===== config.mk =====
export PLATFORM = asap7
export DESIGN_NAME = owt_symbol_decode
export DESIGN_NICKNAME = d
export VERILOG_FILES = /design/src/rtl/owt_sym_pkg.sv /design/src/rtl/owt_sym_classify.sv /design/src/rtl/owt_symbol_decode.sv
export SDC_FILE = /design/constraint.sdc
export NUM_CORES = 1
export LEC_CHECK = 0
export BUFFER_PORTS_ARGS = -buffer_cell BUFx2_ASAP7_75t_R
export CORE_AREA = 1 1 7.2 7.4
export CORNER = BC
export DETAILED_ROUTE_END_ITERATION = 8
export DIE_AREA = 0 0 8.2 8.4
export GPL_TIMING_DRIVEN = 0
export PLACE_DENSITY = 0.9
export REMOVE_ABC_BUFFERS = 1
export SLEW_MARGIN = 20
export SYNTH_ARGS = -nofsm -noshare
export SYNTH_HDL_FRONTEND = slang
export SYNTH_SLANG_ARGS = --single-unit

===== constraint.sdc =====
# times in ps, capacitances in fF
create_clock -name i_clk -period 225 [get_ports i_clk]
set_clock_uncertainty 5 [all_clocks]
set_input_delay 11.25 -clock i_clk [delete_from_list [all_inputs] [get_ports i_clk]]
set_output_delay 11.25 -clock i_clk [all_outputs]
set_load 1 [all_outputs]

===== src/rtl/owt_sym_pkg.sv =====
// Shared types and helpers for the OWT symbol decoder.
// Symbol classes, decoder states, error codes and window checks.
package owt_sym_pkg;

    typedef enum logic [1:0] {
        SYM_NONE = 2'd0,
        SYM_BIT0 = 2'd1,
        SYM_BIT1 = 2'd2,
        SYM_SYNC = 2'd3
    } sym_type_e;

    typedef enum logic [1:0] {
        ST_IDLE = 2'd0,
        ST_DATA = 2'd1,
        ST_PAR  = 2'd2
    } dec_st_e;

    localparam logic [1:0] ERR_LEN  = 2'b01;
    localparam logic [1:0] ERR_PAR  = 2'b10;
    localparam logic [1:0] ERR_SYNC = 2'b11;

    function automatic logic in_win(
        input int unsigned v,
        input int unsigned lo,
        input int unsigned hi
    );
        return (v >= lo) && (v <= hi);
    endfunction

    function automatic logic win_disjoint(
        input int a_lo,
        input int a_hi,
        input int b_lo,
        input int b_hi
    );
        return (a_hi < b_lo) || (b_hi < a_lo);
    endfunction

endpackage


===== src/rtl/owt_sym_classify.sv =====
// Combinational interval classifier: maps a measured length to
// SYNC, BIT1, BIT0 or NONE using inclusive windows.
module owt_sym_classify
    import owt_sym_pkg::*;
#(
    parameter int LEN_W    = 8,
    parameter int SYNC_MIN = 40,
    parameter int SYNC_MAX = 60,
    parameter int BIT1_MIN = 18,
    parameter int BIT1_MAX = 24,
    parameter int BIT0_MIN = 8,
    parameter int BIT0_MAX = 12
) (
    input  logic [LEN_W-1:0] i_len,
    output sym_type_e        o_type
);

    int unsigned len;

    always_comb begin
        len    = 32'(i_len);
        o_type = SYM_NONE;
        // Zero length never classifies, even if a window starts at 0.
        if (len == 0) begin
            o_type = SYM_NONE;
        end else if (in_win(len, SYNC_MIN, SYNC_MAX)) begin
            o_type = SYM_SYNC;
        end else if (in_win(len, BIT1_MIN, BIT1_MAX)) begin
            o_type = SYM_BIT1;
        end else if (in_win(len, BIT0_MIN, BIT0_MAX)) begin
            o_type = SYM_BIT0;
        end
    end

endmodule


===== src/rtl/owt_symbol_decode.sv =====
// OWT symbol decoder: collects SYNC + FRM_BITS data bits + even parity
// and reports each frame or abort as a single-cycle pulse.
module owt_symbol_decode
    import owt_sym_pkg::*;
#(
    parameter int CNT_OWT_EXT_CYC_W = 8,
    parameter int SYNC_MIN          = 40,
    parameter int SYNC_MAX          = 60,
    parameter int BIT1_MIN          = 18,
    parameter int BIT1_MAX          = 24,
    parameter int BIT0_MIN          = 8,
    parameter int BIT0_MAX          = 12,
    parameter int FRM_BITS          = 8
) (
    input  logic                         i_clk,
    input  logic                         i_rst,
    input  logic                         i_dec_en,
    input  logic                         i_sym_vld,
    input  logic [CNT_OWT_EXT_CYC_W-1:0] i_sym_len,
    output logic                         o_frm_vld,
    output logic [FRM_BITS-1:0]          o_frm_data,
    output logic                         o_frm_err,
    output logic [1:0]                   o_err_code,
    output logic                         o_busy
);

    localparam int CW = $clog2(FRM_BITS + 1);
    localparam logic [CW-1:0] LAST = CW'(FRM_BITS - 1);

`ifdef ASSERT_ON
    if (SYNC_MIN > SYNC_MAX) begin : g_bad_sync
        $error("SYNC window MIN > MAX");
    end
    if (BIT1_MIN > BIT1_MAX) begin : g_bad_bit1
        $error("BIT1 window MIN > MAX");
    end
    if (BIT0_MIN > BIT0_MAX) begin : g_bad_bit0
        $error("BIT0 window MIN > MAX");
    end
    if (!win_disjoint(SYNC_MIN, SYNC_MAX, BIT1_MIN, BIT1_MAX) ||
        !win_disjoint(SYNC_MIN, SYNC_MAX, BIT0_MIN, BIT0_MAX) ||
        !win_disjoint(BIT1_MIN, BIT1_MAX, BIT0_MIN, BIT0_MAX))
    begin : g_overlap
        $error("symbol windows overlap");
    end
    if (FRM_BITS < 1 || FRM_BITS > 32) begin : g_bad_frm
        $error("FRM_BITS out of range 1..32");
    end
`endif

    sym_type_e          sym;
    dec_st_e            state;
    dec_st_e            state_nxt;
    logic [CW-1:0]      bit_cnt;
    logic [CW-1:0]      cnt_nxt;
    logic [FRM_BITS-1:0] shreg;
    logic [FRM_BITS-1:0] shreg_nxt;
    logic [FRM_BITS-1:0] data_nxt;
    logic               par;
    logic               par_nxt;
    logic               vld_nxt;
    logic               err_nxt;
    logic [1:0]         code_nxt;
    logic               bit_val;
    logic               is_bit;
    logic               clr;

    owt_sym_classify #(
        .LEN_W    (CNT_OWT_EXT_CYC_W),
        .SYNC_MIN (SYNC_MIN),
        .SYNC_MAX (SYNC_MAX),
        .BIT1_MIN (BIT1_MIN),
        .BIT1_MAX (BIT1_MAX),
        .BIT0_MIN (BIT0_MIN),
        .BIT0_MAX (BIT0_MAX)
    ) u_classify (
        .i_len  (i_sym_len),
        .o_type (sym)
    );

    assign o_busy = (state != ST_IDLE);

    always_comb begin
        state_nxt = state;
        cnt_nxt   = bit_cnt;
        shreg_nxt = shreg;
        par_nxt   = par;
        vld_nxt   = 1'b0;
        err_nxt   = 1'b0;
        data_nxt  = o_frm_data;
        code_nxt  = o_err_code;
        clr       = 1'b0;
        bit_val   = (sym == SYM_BIT1);
        is_bit    = (sym == SYM_BIT0) || (sym == SYM_BIT1);

        if (!i_dec_en) begin
            state_nxt = ST_IDLE;
            clr       = 1'b1;
        end else if (i_sym_vld) begin
            unique case (state)
                ST_IDLE: begin
                    if (sym == SYM_SYNC) begin
                        state_nxt = ST_DATA;
                        clr       = 1'b1;
                    end
                end
                ST_DATA, ST_PAR: begin
                    if (sym == SYM_SYNC) begin
                        // A SYNC mid-frame aborts and opens a fresh frame.
                        err_nxt   = 1'b1;
                        code_nxt  = ERR_SYNC;
                        state_nxt = ST_DATA;
                        clr       = 1'b1;
                    end else if (!is_bit) begin
                        err_nxt   = 1'b1;
                        code_nxt  = ERR_LEN;
                        state_nxt = ST_IDLE;
                        clr       = 1'b1;
                    end else if (state == ST_DATA) begin
                        shreg_nxt = (shreg << 1) | FRM_BITS'(bit_val);
                        par_nxt   = par ^ bit_val;
                        cnt_nxt   = bit_cnt + CW'(1);
                        if (bit_cnt == LAST) begin
                            state_nxt = ST_PAR;
                        end
                    end else begin
                        if (par ^ bit_val) begin
                            err_nxt  = 1'b1;
                            code_nxt = ERR_PAR;
                        end else begin
                            vld_nxt  = 1'b1;
                            data_nxt = shreg;
                        end
                        state_nxt = ST_IDLE;
                        clr       = 1'b1;
                    end
                end
                default: begin
                    state_nxt = ST_IDLE;
                    clr       = 1'b1;
                end
            endcase
        end

        if (clr) begin
            cnt_nxt   = '0;
            shreg_nxt = '0;
            par_nxt   = 1'b0;
        end
    end

    always_ff @(posedge i_clk) begin
        if (i_rst) begin
            state      <= ST_IDLE;
            bit_cnt    <= '0;
            shreg      <= '0;
            par        <= 1'b0;
            o_frm_vld  <= 1'b0;
            o_frm_err  <= 1'b0;
            o_frm_data <= '0;
            o_err_code <= 2'b00;
        end else begin
            state      <= state_nxt;
            bit_cnt    <= cnt_nxt;
            shreg      <= shreg_nxt;
            par        <= par_nxt;
            o_frm_vld  <= vld_nxt;
            o_frm_err  <= err_nxt;
            o_frm_data <= data_nxt;
            o_err_code <= code_nxt;
        end
    end

endmodule

* Yosys cells after proc, flatten, opt, wreduce, memory -nomap -nowiden *
Cells that the tools add are included.

storage, ports and cells
  register bits = 27
  input port bits = 12
  output and inout bits = 13
  logic and storage cells = 76

cells by class
  add/sub/neg operators = 1
  magnitude comparators = 6
  equality and inequality tests = 10
  multiplexer cells = 26
  bitwise logic cells = 9
  reduce and logical (&&, ||, !) cells = 16

operators with widths
  cell                                                                                 number
  2-bit two-way mux                                                                    12
  1-bit two-way mux                                                                    12
  8-bit by 4-bit greater-or-equal comparator with 1-bit output, second input constant  1
  8-bit by 5-bit greater-or-equal comparator with 1-bit output, second input constant  1
  8-bit by 6-bit greater-or-equal comparator with 1-bit output, second input constant  1
  8-bit by 4-bit <= comparator with 1-bit output, second input constant                1
  8-bit by 5-bit <= comparator with 1-bit output, second input constant                1
  8-bit by 6-bit <= comparator with 1-bit output, second input constant                1
  8-bit logical NOT                                                                    1
  8-bit by 1-bit OR with 8-bit output                                                  1
  1-bit inverter                                                                       7
  7-bit AND reduction                                                                  1
  7-bit OR reduction                                                                   1
  2-bit equality test, second input constant                                           3
  6-bit AND reduction                                                                  1
  2-bit OR reduction                                                                   3
  5-bit != test, second input constant                                                 1
  5-bit AND reduction                                                                  1
  4-bit by 1-bit adder with 4-bit output, second input constant                        1
  2-bit by 1-bit equality test with 1-bit output, second input constant                2
  4-bit by 3-bit equality test with 1-bit output, second input constant                1
  2-bit one-hot mux with 2 select lines                                                1
  4-bit OR reduction                                                                   1
  1-bit logical AND                                                                    3
  other kinds (9)                                                                      9

* Logic depth before layout (Yosys ltp) *
Gate-level depths: netlist (run 1).

  depth after elaboration = 14
  depth in mapped cells = 7
  mapped depth without buffers = 6

* Hierarchy *
From an unflattened synthesis (run 1), not the netlist that was laid out.

unflattened totals
  cells, all modules = 161
  area, all modules = 21.418 um^2

modules (own cells, without submodules)
  module             times used  cells each  area an instance (um^2)  sequential area each (um^2)
  owt_symbol_decode  1           148         19.945                   7.873
  owt_sym_classify   1           13          1.473                    0.000

* Worst setup path before layout (run 1) *
Ideal clock, no wire load.

  path kind = register -> register
  start = register state[1]
  end = register bit_cnt[3]
  setup time = 15.0 ps
  arrival time = 179.2 ps
  slack = 25.8 ps
  cell stages (with the launch flop) = 8
  path buffers = 1
  cell sequence = DFFHQNx1 INVx1 OR4x1 AO21x1 BUFx4f OR4x1 XNOR2x1 AND2x2

on the way
  cells in the longest elaborated chain, start to end = 8
  elaborated cells on any way between the ends = 12
  classes of those cells = eq/ne: 2; mux: 6; reduce/logical: 4

ends and longest elaborated chain
  item                                            RTL line                                            source
  start, declared                                 owt_symbol_decode.sv:52                             dec_st_e state;
  start signal, assigned                          owt_symbol_decode.sv:163                            state <= state_nxt;
  2-bit by 1-bit equality test with 1-bit output  owt_symbol_decode.sv:100, owt_symbol_decode.sv:119
  1-bit two-way mux                               owt_symbol_decode.sv:119                            end else if (state == ST_DATA) begin
  1-bit two-way mux                               owt_symbol_decode.sv:114                            end else if (!is_bit) begin
  1-bit two-way mux                               owt_symbol_decode.sv:108                            if (sym == SYM_SYNC) begin
  1-bit one-hot mux with 2 select lines           owt_symbol_decode.sv:100                            unique case (state)
  1-bit two-way mux                               owt_symbol_decode.sv:99                             end else if (i_sym_vld) begin
  1-bit two-way mux                               owt_symbol_decode.sv:96                             if (!i_dec_en) begin
  2-bit OR reduction (no line)                    --
  end signal, assigned                            owt_symbol_decode.sv:164                            bit_cnt <= cnt_nxt;
  end, declared                                   owt_symbol_decode.sv:54                             logic [CW-1:0] bit_cnt;

Parallel ways exist; a longest one is shown, timed or not.
A chain may end at the register's enable or synchronous reset.

* Worst setup path in the final report (run 1) *
  start = register state[0]
  end = register bit_cnt[2]

Same word-level chain as after synthesis.

==> results of run 1 <==
-- routing by layer --
layer / vias up / GRT usage, %
M1: 586 / -
M2: 752 / 12.14
M3: 60 / 15.57
M4: 19 / 1.681
M5: 0 / 3.230
M6: 0 / 0
M7: - / 0
-- cell families after synthesis --
logic type	synth area share (%)
xor+xnor	5.520
buf+inv	8.634
flops	38.22
compound gates	22.72
simple gates	24.91
-- synthesized netlist by cell type, types with 2 or more instances --
master,instances,area [um2]
AO21x1_ASAP7_75t_R,5,0.4374
AND2x2_ASAP7_75t_R,8,0.6998
AND3x1_ASAP7_75t_R,5,0.4374
NOR2x1_ASAP7_75t_R,3,0.2624
OAI21x1_ASAP7_75t_R,5,0.5832
BUFx2_ASAP7_75t_R,3,0.2187
OA211x2_ASAP7_75t_R,8,0.9331
OR3x1_ASAP7_75t_R,3,0.2624
INVx1_ASAP7_75t_R,25,1.094
OR2x2_ASAP7_75t_R,3,0.2624
DFFHQNx1_ASAP7_75t_R,27,7.873
OR4x1_ASAP7_75t_R,2,0.2041
AOI211x1_ASAP7_75t_R,10,1.750
XOR2x2_ASAP7_75t_R,4,0.6415
BUFx4f_ASAP7_75t_R,2,0.2333
AOI21x1_ASAP7_75t_R,4,0.4666
XNOR2x2_ASAP7_75t_R,2,0.3208
NAND2x1_ASAP7_75t_R,10,0.8748
AND4x1_ASAP7_75t_R,11,1.123
OR3x4_ASAP7_75t_R,2,0.2624
-- worst register-to-register path: stages, from the launching register on --
cell	delay, ps
DFFHQNx2_ASAP7_75t_R	64
OR4x1_ASAP7_75t_R	34
AO21x2_ASAP7_75t_R	38
OR3x1_ASAP7_75t_R	34
XOR2x2_ASAP7_75t_R	26
AND2x2_ASAP7_75t_R	14
-- power groups by stage --
stage / Sequential (mW) / Combinational [mW] / Clock, mW
3_3_place_gp: 0.188 / 0.0260 / 0
5_1_grt: 0.181 / 0.0312 / 0.141
3_5_place_dp: 0.188 / 0.0267 / 0
4_1_cts: 0.180 / 0.0292 / 0.136
2_1_floorplan: 0.188 / 0.0159 / 0
6_report: 0.181 / 0.0299 / 0.136
-- state kept, by name, summed over array words and instances, names as in the netlist --
| name | flops |
|---|---|
| par | 1 |
| o_frm_err | 1 |
| o_frm_vld | 1 |
| shreg | 8 |
| o_frm_data | 8 |
| bit_cnt | 4 |
| state | 2 |
| o_err_code | 2 |
-- per-stage QoR --
step	TNS [ps]	worst slack, ps	utilization [%]	instances
after global routing	0	1.769	63.35	228
after floorplan	-9.287	-9.241	-	147
after global placement	-36.46	-19.21	60.18	217
after detailed placement	-47.78	-21.54	60.18	217
after CTS	0	1.050	63.08	227
final	0	6.474	63.35	228
-- what timing repair did --
item                                    4_1_cts  5_1_grt
hold buffers                                  6        1
setup buffers                                 0        0
pin swaps                                     0        0
endpoints found under the setup margin        5        1
hold endpoints to repair                     12        1
resized for setup                             1        2
-- worst paths after layout --
path	start	to	slack [ps]
worst min register to register	o_frm_data[1]	o_frm_data[1]	37
worst min-delay path	i_sym_len[7]	state[0]	2
worst max register to register	state[0]	bit_cnt[2]	6
worst max-delay path	state[0]	bit_cnt[2]	6
-- final cells by class --
| type | count | share of cell area, % |
|---|---|---|
| Inverter | 25 | 4.515 |
| Tap cell | 46 | 5.539 |
| Timing Repair Buffer | 31 | 9.332 |
| Sequential cell | 27 | 32.63 |
| Multi-Input combinational cell | 95 | 45.27 |
| Clock buffer | 4 | 2.709 |
==> summary.md, run 1 <==
| Metric | Value |
|---|---|
| Slowest-stage cell, CP | DFFHQNx2_ASAP7_75t_R |
| Crit path capture type | flip-flop |
| Leading cell type in the layout, fill and taps excluded | BUFx2_ASAP7_75t_R |
| Most instantiated flip-flop cell in the synthesis netlist | DFFHQNx1_ASAP7_75t_R |
| Crit-path max FO | 20 |
| Data arrival time of the critical path | between 200 and 250 ps |
| Aggregate global routing overflow | 0 |
| Total buffers and inverters traversed by the critical path | 0 |
| Final count of pins violating max slew | 0 |
| Number of antenna-violating nets in the routed design | 0 |
| Post-synth cell types | 32 |
| Largest net degree at the start of global routing | 21 |
| Final cycle utilization of the critical path | ~100% |
| Post-layout minimum cycle time | 218.5 ps |
| Total net switching power | between 0.07 and 0.08 mW |
| Area growth syn-to-layout | 17.55% |
| Wire length on M4 | 23 um |
| Highest-count cells in the layout ignoring fill and taps | BUFx2_ASAP7_75t_R, INVx1_ASAP7_75t_R, DFFHQNx1_ASAP7_75t_R |
| PortBufs | 24 |
| Share of async-settable or async-resettable flops after synthesis | 0% |
| Logic pwr share | between 8 and 9% |
| CORE AREA | about 38 um2 |
| Fraction of layout instances using a drive strength above 1 | between 30 and 40% |
| Global-route total usage across every layer | under 10% |
| Drt wl/cell | approximately 1.6 um |
| Fraction of power spent switching nets | 21.73% |
| Peak supply drop | between 5 and 6 mV |
| Total power | between 0.3 and 0.4 mW |
| WP depth | 5 |
| Number of nets in the layout | between 150 and 200 |
| Routed Wire Length | ~360 um |
| Part of the power in registers | roughly 52% |
| #FFs+latches synth | 27 |
| Layout fillers | 189 |
| Cts bufs inserted | 3 |
| Maximum clock rate | 4.576 GHz |
| Family with the most delay on the worst path | simple AND/OR/NAND/NOR gates |
| Post-Synthesis Cell Area | about 20 um2 |
| Gate count of the mapped netlist | 154 |
| Result of the run | complete, no violations |
| DRC Markers | 0 |
| Leakage dissipation | ~14 nW |
| Setup repair after global routing missed its margin | false |
| Final Cell Area | ~24 um2 |
| Slowest stage delay, CP | between 60 and 70 ps |
| Share of the yosys chip area belonging to registers | between 30% and 40% |
| Rel. slew slack | between 70% and 80% |
| Total vias in the final route | 1417 |
| Average via count per standard cell | 6.215 |
| Diodes inserted | 0 |
| Combined area of the multi-input logic cells | between 10 and 15 um2 |
| Clk slew on worst S/H paths | between 30 and 40 ps |
| Final weighted congestion of routability-driven global placement | roughly 0.47 |
| Reg area | around 8 um2 |
| Min-Delay Path Depth | 4 |
| Die area | 68.88 um2 |
| Clock latency of the later-clocked register in the worst-skew pair | 39 ps |
| Synth warn | 1 |
| First-pass GRT wire length | 597 um |
| Horizontal die dimension | between 8 and 9 um |
| Proportion of power drawn by the clock network | between 30% and 40% |
| R2R cell count | 5 |
| Reported max-cap violation count | 0 |
| Post-placement cell area | between 20 and 25 um2 |
| Height of the die | approximately 8.4 um |
| Htree depth | 1 |
| Clock sinks | 27 |
| Effective utilization at floorplan | between 50% and 60% |
| FP Rows | 23 |
| Class of the tightest hold or removal check | in2reg |
| Wire length the detailed router placed on M2 | around 120 um |
| Avg Cell Area, Syn | between 0.1 and 0.15 um2 |
| Total power per unit cell area | between 10000 and 15000 nW/um2 |
| DR WL M3 | approximately 200 um |
| Slew at the pin closest to its max-slew limit | 81.07 ps |
| Highest routed metal layer | M5 |
| Detailed router's first-iteration violation count | 12 |
| Required time at the worst-slack endpoint | 254 ps |
| Clock tree root buffer cell | BUFx2_ASAP7_75t_R |
| Setup-failing EPs final | 0 |
| Number of detailed-routing iterations run before antenna repair | 4 |
| Final hold violations | 0 |
| Critical path startpoint category | flip-flop |
| Worst hold slack | around 2.2 ps |
| TritonCTS clock tree | built |
| Critical path cell sequence | OR4x1, AO21x2, OR3x1, XOR2x2, AND2x2 |
| # IOs | 25 |
| DPL Wire Length | about 260 um |
| Startpoint-to-endpoint class of the critical path | reg2reg |
| Number of global-route vias before repair | 1447 |
| Number of buffers between clock root and the deepest sink | 2 |
| Pint | approximately 0.27 mW |
No activity file was read; power rests on OpenSTA's default activity.
==> run 2: changes to the inputs <==
--- a/config.mk
+++ b/config.mk
@@ -6,12 +6,12 @@
 export NUM_CORES = 1
 export LEC_CHECK = 0
 export BUFFER_PORTS_ARGS = -buffer_cell BUFx2_ASAP7_75t_R
-export CORE_AREA = 1 1 7.2 7.4
+export CORE_AREA = 1 1 7.5 7.7
 export CORNER = BC
 export DETAILED_ROUTE_END_ITERATION = 8
-export DIE_AREA = 0 0 8.2 8.4
+export DIE_AREA = 0 0 8.5 8.7
 export GPL_TIMING_DRIVEN = 0
-export PLACE_DENSITY = 0.9
+export PLACE_DENSITY = 0.87
 export REMOVE_ABC_BUFFERS = 1
 export SLEW_MARGIN = 20
 export SYNTH_ARGS = -nofsm -noshare
==> constraint.sdc (replaced) <==
# times in ps, capacitances in fF
create_clock -name i_clk -period 180 [get_ports i_clk]
set_clock_uncertainty 5 [all_clocks]
set_input_delay 9 -clock i_clk [delete_from_list [all_inputs] [get_ports i_clk]]
set_output_delay 9 -clock i_clk [all_outputs]
set_load 1 [all_outputs]
==> summary.md, run 2 (same netlist as run 1, synthesis figures left out) <==
| Metric | Value |
|---|---|
| Result of the run | complete, no violations |
| Total net switching power | 0.08871 mW (+18%) |
| Fraction of layout instances using a drive strength above 1 | 44.10% (+5.1 points) |
| Pint | 0.2732 mW (+0.80%) |
| Data arrival time of the critical path | 206 ps (-42 ps) |
| Clock latency of the later-clocked register in the worst-skew pair | 38 ps (about the same) |
| TritonCTS clock tree | built |
| Height of the die | 8.700 um (+3.6%) |
| Final Util | 60.36% (-3.0 points) |
| Cts bufs inserted | 3 (unchanged) |
| Die area | 73.95 um2 (+7.4%) |
| Slowest-stage cell, CP | DFFHQNx2_ASAP7_75t_R |
| Number of antenna-violating nets in the routed design | 0 (unchanged) |
| Slew at the pin closest to its max-slew limit | 80.64 ps (-0.4316 ps) |
| Peak supply drop | 3.287 mV (-38%) |
| Aggregate global routing overflow | 0 (unchanged) |
| Detailed router's first-iteration violation count | 62 (+50) |
| Crit path capture type | flip-flop |
| DR WL M3 | 192 um (-3.5%) |
| Startpoint-to-endpoint class of the critical path | reg2reg |
| Reported max-cap violation count | 0 (unchanged) |
| Crit-path max FO | 4 (-80%) |
| Biggest regs | o_frm_data: 8 flops, shreg: 8 flops, bit_cnt: 4 flops |
| Htree depth | 1 (unchanged) |
| Post-layout minimum cycle time | 177.7 ps (-40.86 ps) |
| Hold wc startpoint | i_sym_len[6] |
| Proportion of power drawn by the clock network | 26.7% (-13 points) |
| Post-placement setup slack | -67.66 ps (-46.12 ps) |
| Final cycle utilization of the critical path | 98.70% (+1.6 points) |
| Average via count per standard cell | 6.185 (-0.48%) |
| Drt wl/cell | 1.498 um (-4.6%) |
| Clk slew on worst S/H paths | 32 ps (-2 ps) |
| Logic pwr share | 11.1% (+2.5 points) |
| Class of the tightest hold or removal check | in2reg |
| Number of nets in the layout | 208 (+6.7%) |
| Placed instance count | 219 (+0.92%) |
| First-pass GRT wire length | 605 um (+1.3%) |
| Largest net degree at the start of global routing | 15 (-29%) |
| Rel. slew slack | 74.80% (+0.13 points) |
| Setup-failing EPs final | 0 (unchanged) |
| Critical path startpoint category | flip-flop |
| Maximum clock rate | 5.629 GHz (+23%) |
| Layout fillers | 205 (+8.5%) |
| Area growth syn-to-layout | 22.01% |
| Family with the most delay on the worst path | simple AND/OR/NAND/NOR gates |
| Routed Wire Length | 364 um (+1.7%) |
| Critical path cell sequence | INVx2, OR4x1, AO21x2, OR3x1, XOR2x2, AND2x2 |
| Total power per unit cell area | 14400 nW/um2 (+0.69%) |
| Required time at the worst-slack endpoint | 208 ps (-46 ps) |
| Highest-count cells in the layout ignoring fill and taps | BUFx2_ASAP7_75t_R, DFFHQNx1_ASAP7_75t_R, INVx1_ASAP7_75t_R |
| Wire length the detailed router placed on M2 | 127 um (+8.5%) |
| Non-filler cells, final | 243 (+6.6%) |
| Worst setup startpoint | state[1] |
| Leading cell type in the layout, fill and taps excluded | BUFx2_ASAP7_75t_R |
| Wire length on M4 | 23 um (unchanged) |
| Number of global-route vias before repair | 1480 (+2.3%) |
| Total buffers and inverters traversed by the critical path | 1 (+1) |
| Total vias in the final route | 1503 (+6.1%) |
| Fraction of power spent switching nets | 24.51% (+2.8 points) |
| Clock tree root buffer cell | BUFx2_ASAP7_75t_R |
| Horizontal die dimension | 8.500 um (+3.7%) |
| Origin of the critical flop-to-flop path | state[1] |
| PortBufs | 24 (unchanged) |
| Slowest stage delay, CP | 49 ps (-16 ps) |
| Crit path setup slack, layout | 2.336 ps (-4.138 ps) |
| DRC Markers | 0 (unchanged) |
| Leakage dissipation | 15.87 nW (+9.5%) |
| Global-route total usage across every layer | 6.359% (-0.37 points) |
| Final hold violations | 0 (unchanged) |
| Diodes inserted | 0 (unchanged) |
| Number of buffers between clock root and the deepest sink | 2 (unchanged) |
| DPL Wire Length | 243.8 um (-7.7%) |
| Number of detailed-routing iterations run before antenna repair | 2 (-2) |
| Final weighted congestion of routability-driven global placement | 0.5024 (+6.4%) |
| CORE AREA | 41.64 um2 (+8.9%) |
| Effective utilization at floorplan | 49.48% (-4.4 points) |
| Part of the power in registers | 62.3% (+10 points) |
| # IOs | 25 (unchanged) |
| Final count of pins violating max slew | 0 (unchanged) |
| Clock sinks | 27 (unchanged) |
| FP Rows | 24 (+4.3%) |
## run 2: worst reg2reg max path: stages, from the launching register on
cell	delay (ps)
DFFHQNx2_ASAP7_75t_R	49
INVx2_ASAP7_75t_R	7
OR4x1_ASAP7_75t_R	26
AO21x2_ASAP7_75t_R	23
OR3x1_ASAP7_75t_R	25
XOR2x2_ASAP7_75t_R	25
AND2x2_ASAP7_75t_R	14
## run 2: area by class of cell
cell class | count | area, um2 | area share, %
clock buffers | 4 | 0.2916 | 1.160
inverters | 25 | 1.108 | 4.408
multi-input cells | 96 | 11.08 | 44.08
flip-flops and latches | 27 | 7.902 | 31.44
well taps | 48 | 1.400 | 5.568
repair buffers | 43 | 3.353 | 13.34
## run 2: timing repair
action | 4_1_cts | 5_1_grt
pin swaps | 4 | 7
gates resized for setup | 4 | 2
gates cloned | 1 | 0
setup endpoints to repair | 22 | 20
hold buffers | 8 | 0
setup buffers | 7 | 4
endpoints found under the hold margin | 12 | 0
## run 2: per-stage QoR
step                      setup TNS [ps]  cell area (um2)  hold WS, ps  power, mW
after global routing              -3.485            25.14       0.2722     0.3700
after floorplan                   -401.0            19.92      -0.7351     0.2543
after CTS                         -2.879            24.70       0.6286     0.3595
final                                  0            25.14        1.087     0.3619
after detailed placement          -756.1            23.07        26.49     0.2679
after global placement            -716.2            23.07        25.95     0.2676
## run 2: power groups by stage
| stage | Sequential [mW] | Combinational (mW) | Clock, mW |
|---|---|---|---|
| after CTS | 0.225 | 0.0377 | 0.0965 |
| after global placement | 0.234 | 0.0331 | 0 |
| after detailed placement | 0.234 | 0.0334 | 0 |
| final | 0.225 | 0.0400 | 0.0966 |
| after floorplan | 0.234 | 0.0199 | 0 |
| after global routing | 0.225 | 0.0417 | 0.103 |
## run 2: worst paths after layout
check                                      to  slack [ps]  cells after the start
worst max-delay path               bit_cnt[2]           2                      6
worst min-delay path                 state[1]           1                      4
worst max register to register     bit_cnt[2]           2                      6
worst min register to register  o_frm_data[2]          37                      1
## run 2: layer usage
metal | vias up | GRT usage [%] | part of all wire, %
M1 | 614 | - | -
M2 | 800 | 12.91 | 35
M3 | 70 | 13.71 | 53
M4 | 19 | 0.8159 | 6.3
M5 | 0 | 3.244 | 5.5
M6 | 0 | 0 | 0
M7 | - | 0 | 0
==> run 3: changes to the inputs <==
--- a/config.mk
+++ b/config.mk
@@ -6,10 +6,10 @@
 export NUM_CORES = 1
 export LEC_CHECK = 0
 export BUFFER_PORTS_ARGS = -buffer_cell BUFx2_ASAP7_75t_R
-export CORE_AREA = 1 1 7.5 7.7
+export CORE_AREA = 1.5 1.5 8 8.2
 export CORNER = BC
 export DETAILED_ROUTE_END_ITERATION = 8
-export DIE_AREA = 0 0 8.5 8.7
+export DIE_AREA = 0 0 9.5 9.7
 export GPL_TIMING_DRIVEN = 0
 export PLACE_DENSITY = 0.87
 export REMOVE_ABC_BUFFERS = 1
==> summary.md, run 3 (same netlist as run 1, synthesis figures left out) <==
| Metric | Value |
|---|---|
| TritonCTS clock tree | built |
| Number of global-route vias before repair | 1365 (-7.8%) |
| Final Util | 59.65% (-0.71 points) |
| Critical path cell sequence | INVx2, OR4x1, AO21x2, OR3x1, XOR2x2, AND2x2 |
| Number of antenna-violating nets in the routed design | 0 (unchanged) |
| Required time at the worst-slack endpoint | 209 ps (about the same) |
| Final hold violations | 0 (unchanged) |
| Peak supply drop | 3.779 mV (+15%) |
| Global-route total usage across every layer | 4.932% (-1.4 points) |
| Logic pwr share | 8.8% (-2.3 points) |
| PortBufs | 24 (unchanged) |
| First-pass GRT wire length | 607 um (+0.33%) |
| Aggregate global routing overflow | 0 (unchanged) |
| FP Rows | 24 (unchanged) |
| Total net switching power | 0.09516 mW (+7.3%) |
| Clock tree root buffer cell | BUFx2_ASAP7_75t_R |
| Leakage dissipation | 15.56 nW (-2.0%) |
| DRC Markers | 0 (unchanged) |
| Fraction of power spent switching nets | 21.90% (-2.6 points) |
| Sum of negative setup slack | -3.717 ps (-3.717 ps) |
| Crit path capture type | flip-flop |
| Clk slew on worst S/H paths | 35 ps (+2 ps) |
| Fraction of layout instances using a drive strength above 1 | 42.41% (-1.7 points) |
| Maximum clock rate | 5.443 GHz (-3.3%) |
| Htree depth | 1 (unchanged) |
| Highest-count cells in the layout ignoring fill and taps | BUFx2_ASAP7_75t_R, DFFHQNx1_ASAP7_75t_R, INVx1_ASAP7_75t_R |
| Number of detailed-routing iterations run before antenna repair | 3 (+1) |
| Slowest stage delay, CP | 48 ps (about the same) |
| Slowest-stage cell, CP | DFFHQNx2_ASAP7_75t_R |
| Clock latency of the later-clocked register in the worst-skew pair | 39 ps (+2 ps) |
| Setup-failing EPs final | 1 (+1) |
| Number of nets in the layout | 204 (-1.9%) |
| Height of the die | 9.700 um (+11%) |
| Slew at the pin closest to its max-slew limit | 82.51 ps (+1.863 ps) |
| Non-filler cells, final | 239 (-1.6%) |
| Crit-path max FO | 5 (+1) |
| Part of the power in registers | 51.9% (-10 points) |
| Violations in the final reports | negative setup slack |
| Final weighted congestion of routability-driven global placement | 0.4856 (-3.3%) |
| Drt wl/cell | 1.498 um (about the same) |
| Total power per unit cell area | 17350 nW/um2 (+20%) |
| Rel. slew slack | 74.22% (-0.58 points) |
| Final count of pins violating max slew | 0 (unchanged) |
| Leading cell type in the layout, fill and taps excluded | BUFx2_ASAP7_75t_R |
| Total vias in the final route | 1460 (-2.9%) |
| Diodes inserted | 0 (unchanged) |
| Horizontal die dimension | 9.500 um (+12%) |
| Final Cell Area | 25.05 um2 (-0.35%) |
| Area growth syn-to-layout | 21.58% |
| Largest net degree at the start of global routing | 17 (+2) |
| Die area | 92.15 um2 (+25%) |
| Number of buffers between clock root and the deepest sink | 2 (unchanged) |
| Post-placement setup slack | -67.53 ps (+0.1305 ps) |
| Data arrival time of the critical path | 213 ps (+7 ps) |
| Routed Wire Length | 358 um (-1.6%) |
| Post-layout minimum cycle time | 183.7 ps (+6.053 ps) |
| Layout fillers | 202 (-1.5%) |
| Pint | 0.3394 mW (+24%) |
| Average via count per standard cell | 6.109 (-1.2%) |
| Crit path setup slack, layout | -3.717 ps (-6.053 ps) |
| Result of the run | finished, violations left |
| Cts bufs inserted | 3 (unchanged) |
| Detailed router's first-iteration violation count | 14 (-77%) |
| Placed instance count | 219 (unchanged) |
| # IOs | 25 (unchanged) |
| Startpoint-to-endpoint class of the critical path | reg2reg |
| Class of the tightest hold or removal check | in2reg |
| DPL Wire Length | 258.3 um (+5.9%) |
| CORE AREA | 41.99 um2 (+0.84%) |
| Critical path startpoint category | flip-flop |
| Reported max-cap violation count | 0 (unchanged) |
| Biggest regs | o_frm_data: 8 flops, shreg: 8 flops, bit_cnt: 4 flops |
| Effective utilization at floorplan | 49.06% (-0.41 points) |
| Clock sinks | 27 (unchanged) |
| Setup repair after global routing missed its margin | true |
| Final cycle utilization of the critical path | 102.1% (+3.4 points) |
| Proportion of power drawn by the clock network | 39.3% (+13 points) |
| Post-placement cell area | 23.07 um2 (unchanged) |
run 3: area by class of cell:
cell class	count	area, um2	share of cell area, %
sequential	27	7.902	31.55
timing repair buffer	39	2.916	11.64
multi-input combinational	96	11.07	44.18
tap	48	1.400	5.588
inverter	25	1.108	4.424
clock buffer	4	0.6561	2.619
run 3: what timing repair did:
| action | CTS | global route |
|---|---|---|
| setup buffers | 4 | 1 |
| resized for setup | 5 | 0 |
| gates cloned | 1 | 0 |
| hold buffers | 10 | 0 |
| pin swaps | 4 | 2 |
| endpoints found under the hold margin | 13 | 0 |
| setup endpoints to repair | 22 | 11 |
run 3: routing by layer:
metal	wire (um)	vias up	track usage, %
M1	-	607	-
M2	133	768	10.12
M3	192	66	10.72
M4	17	19	0.6711
M5	14	0	2.127
M6	0	0	0
M7	0	-	0
run 3: path summary, 6_finish.rpt:
kind            startpoint            end  slack [ps]  depth (start not counted)
max               state[1]     bit_cnt[2]          -4                          6
min           i_sym_len[7]       state[1]         0.5                          4
max reg2reg       state[1]     bit_cnt[2]          -4                          6
min reg2reg  o_frm_data[3]  o_frm_data[3]          37                          1
run 3: critical path: cells and delay by family, from the launching register on:
| kind | cells | cell delay [ps] |
|---|---|---|
| DFF | 1 | 48 |
| buffers and inverters | 1 | 9 |
| and+or+nand+nor | 3 | 66 |
| AOI/OAI and AO/OA | 1 | 25 |
| xor gates and xnor gates | 1 | 25 |
run 3: through the flow:
stage	hold slack (ps)	power [mW]
4_1_cts	0.4944	0.4349
2_1_floorplan	-0.7351	0.2543
6_report	0.5046	0.4345
3_3_place_gp	26.11	0.2675
3_5_place_dp	26.21	0.2680
5_1_grt	-1.504	0.4452
run 3: power by group through the flow:
stage | Clock (mW) | Combinational, mW | Sequential [mW]
final | 0.171 | 0.0382 | 0.225
after global routing | 0.180 | 0.0399 | 0.226
after CTS | 0.171 | 0.0383 | 0.225
after detailed placement | 0 | 0.0336 | 0.234
after global placement | 0 | 0.0330 | 0.234
after floorplan | 0 | 0.0199 | 0.234
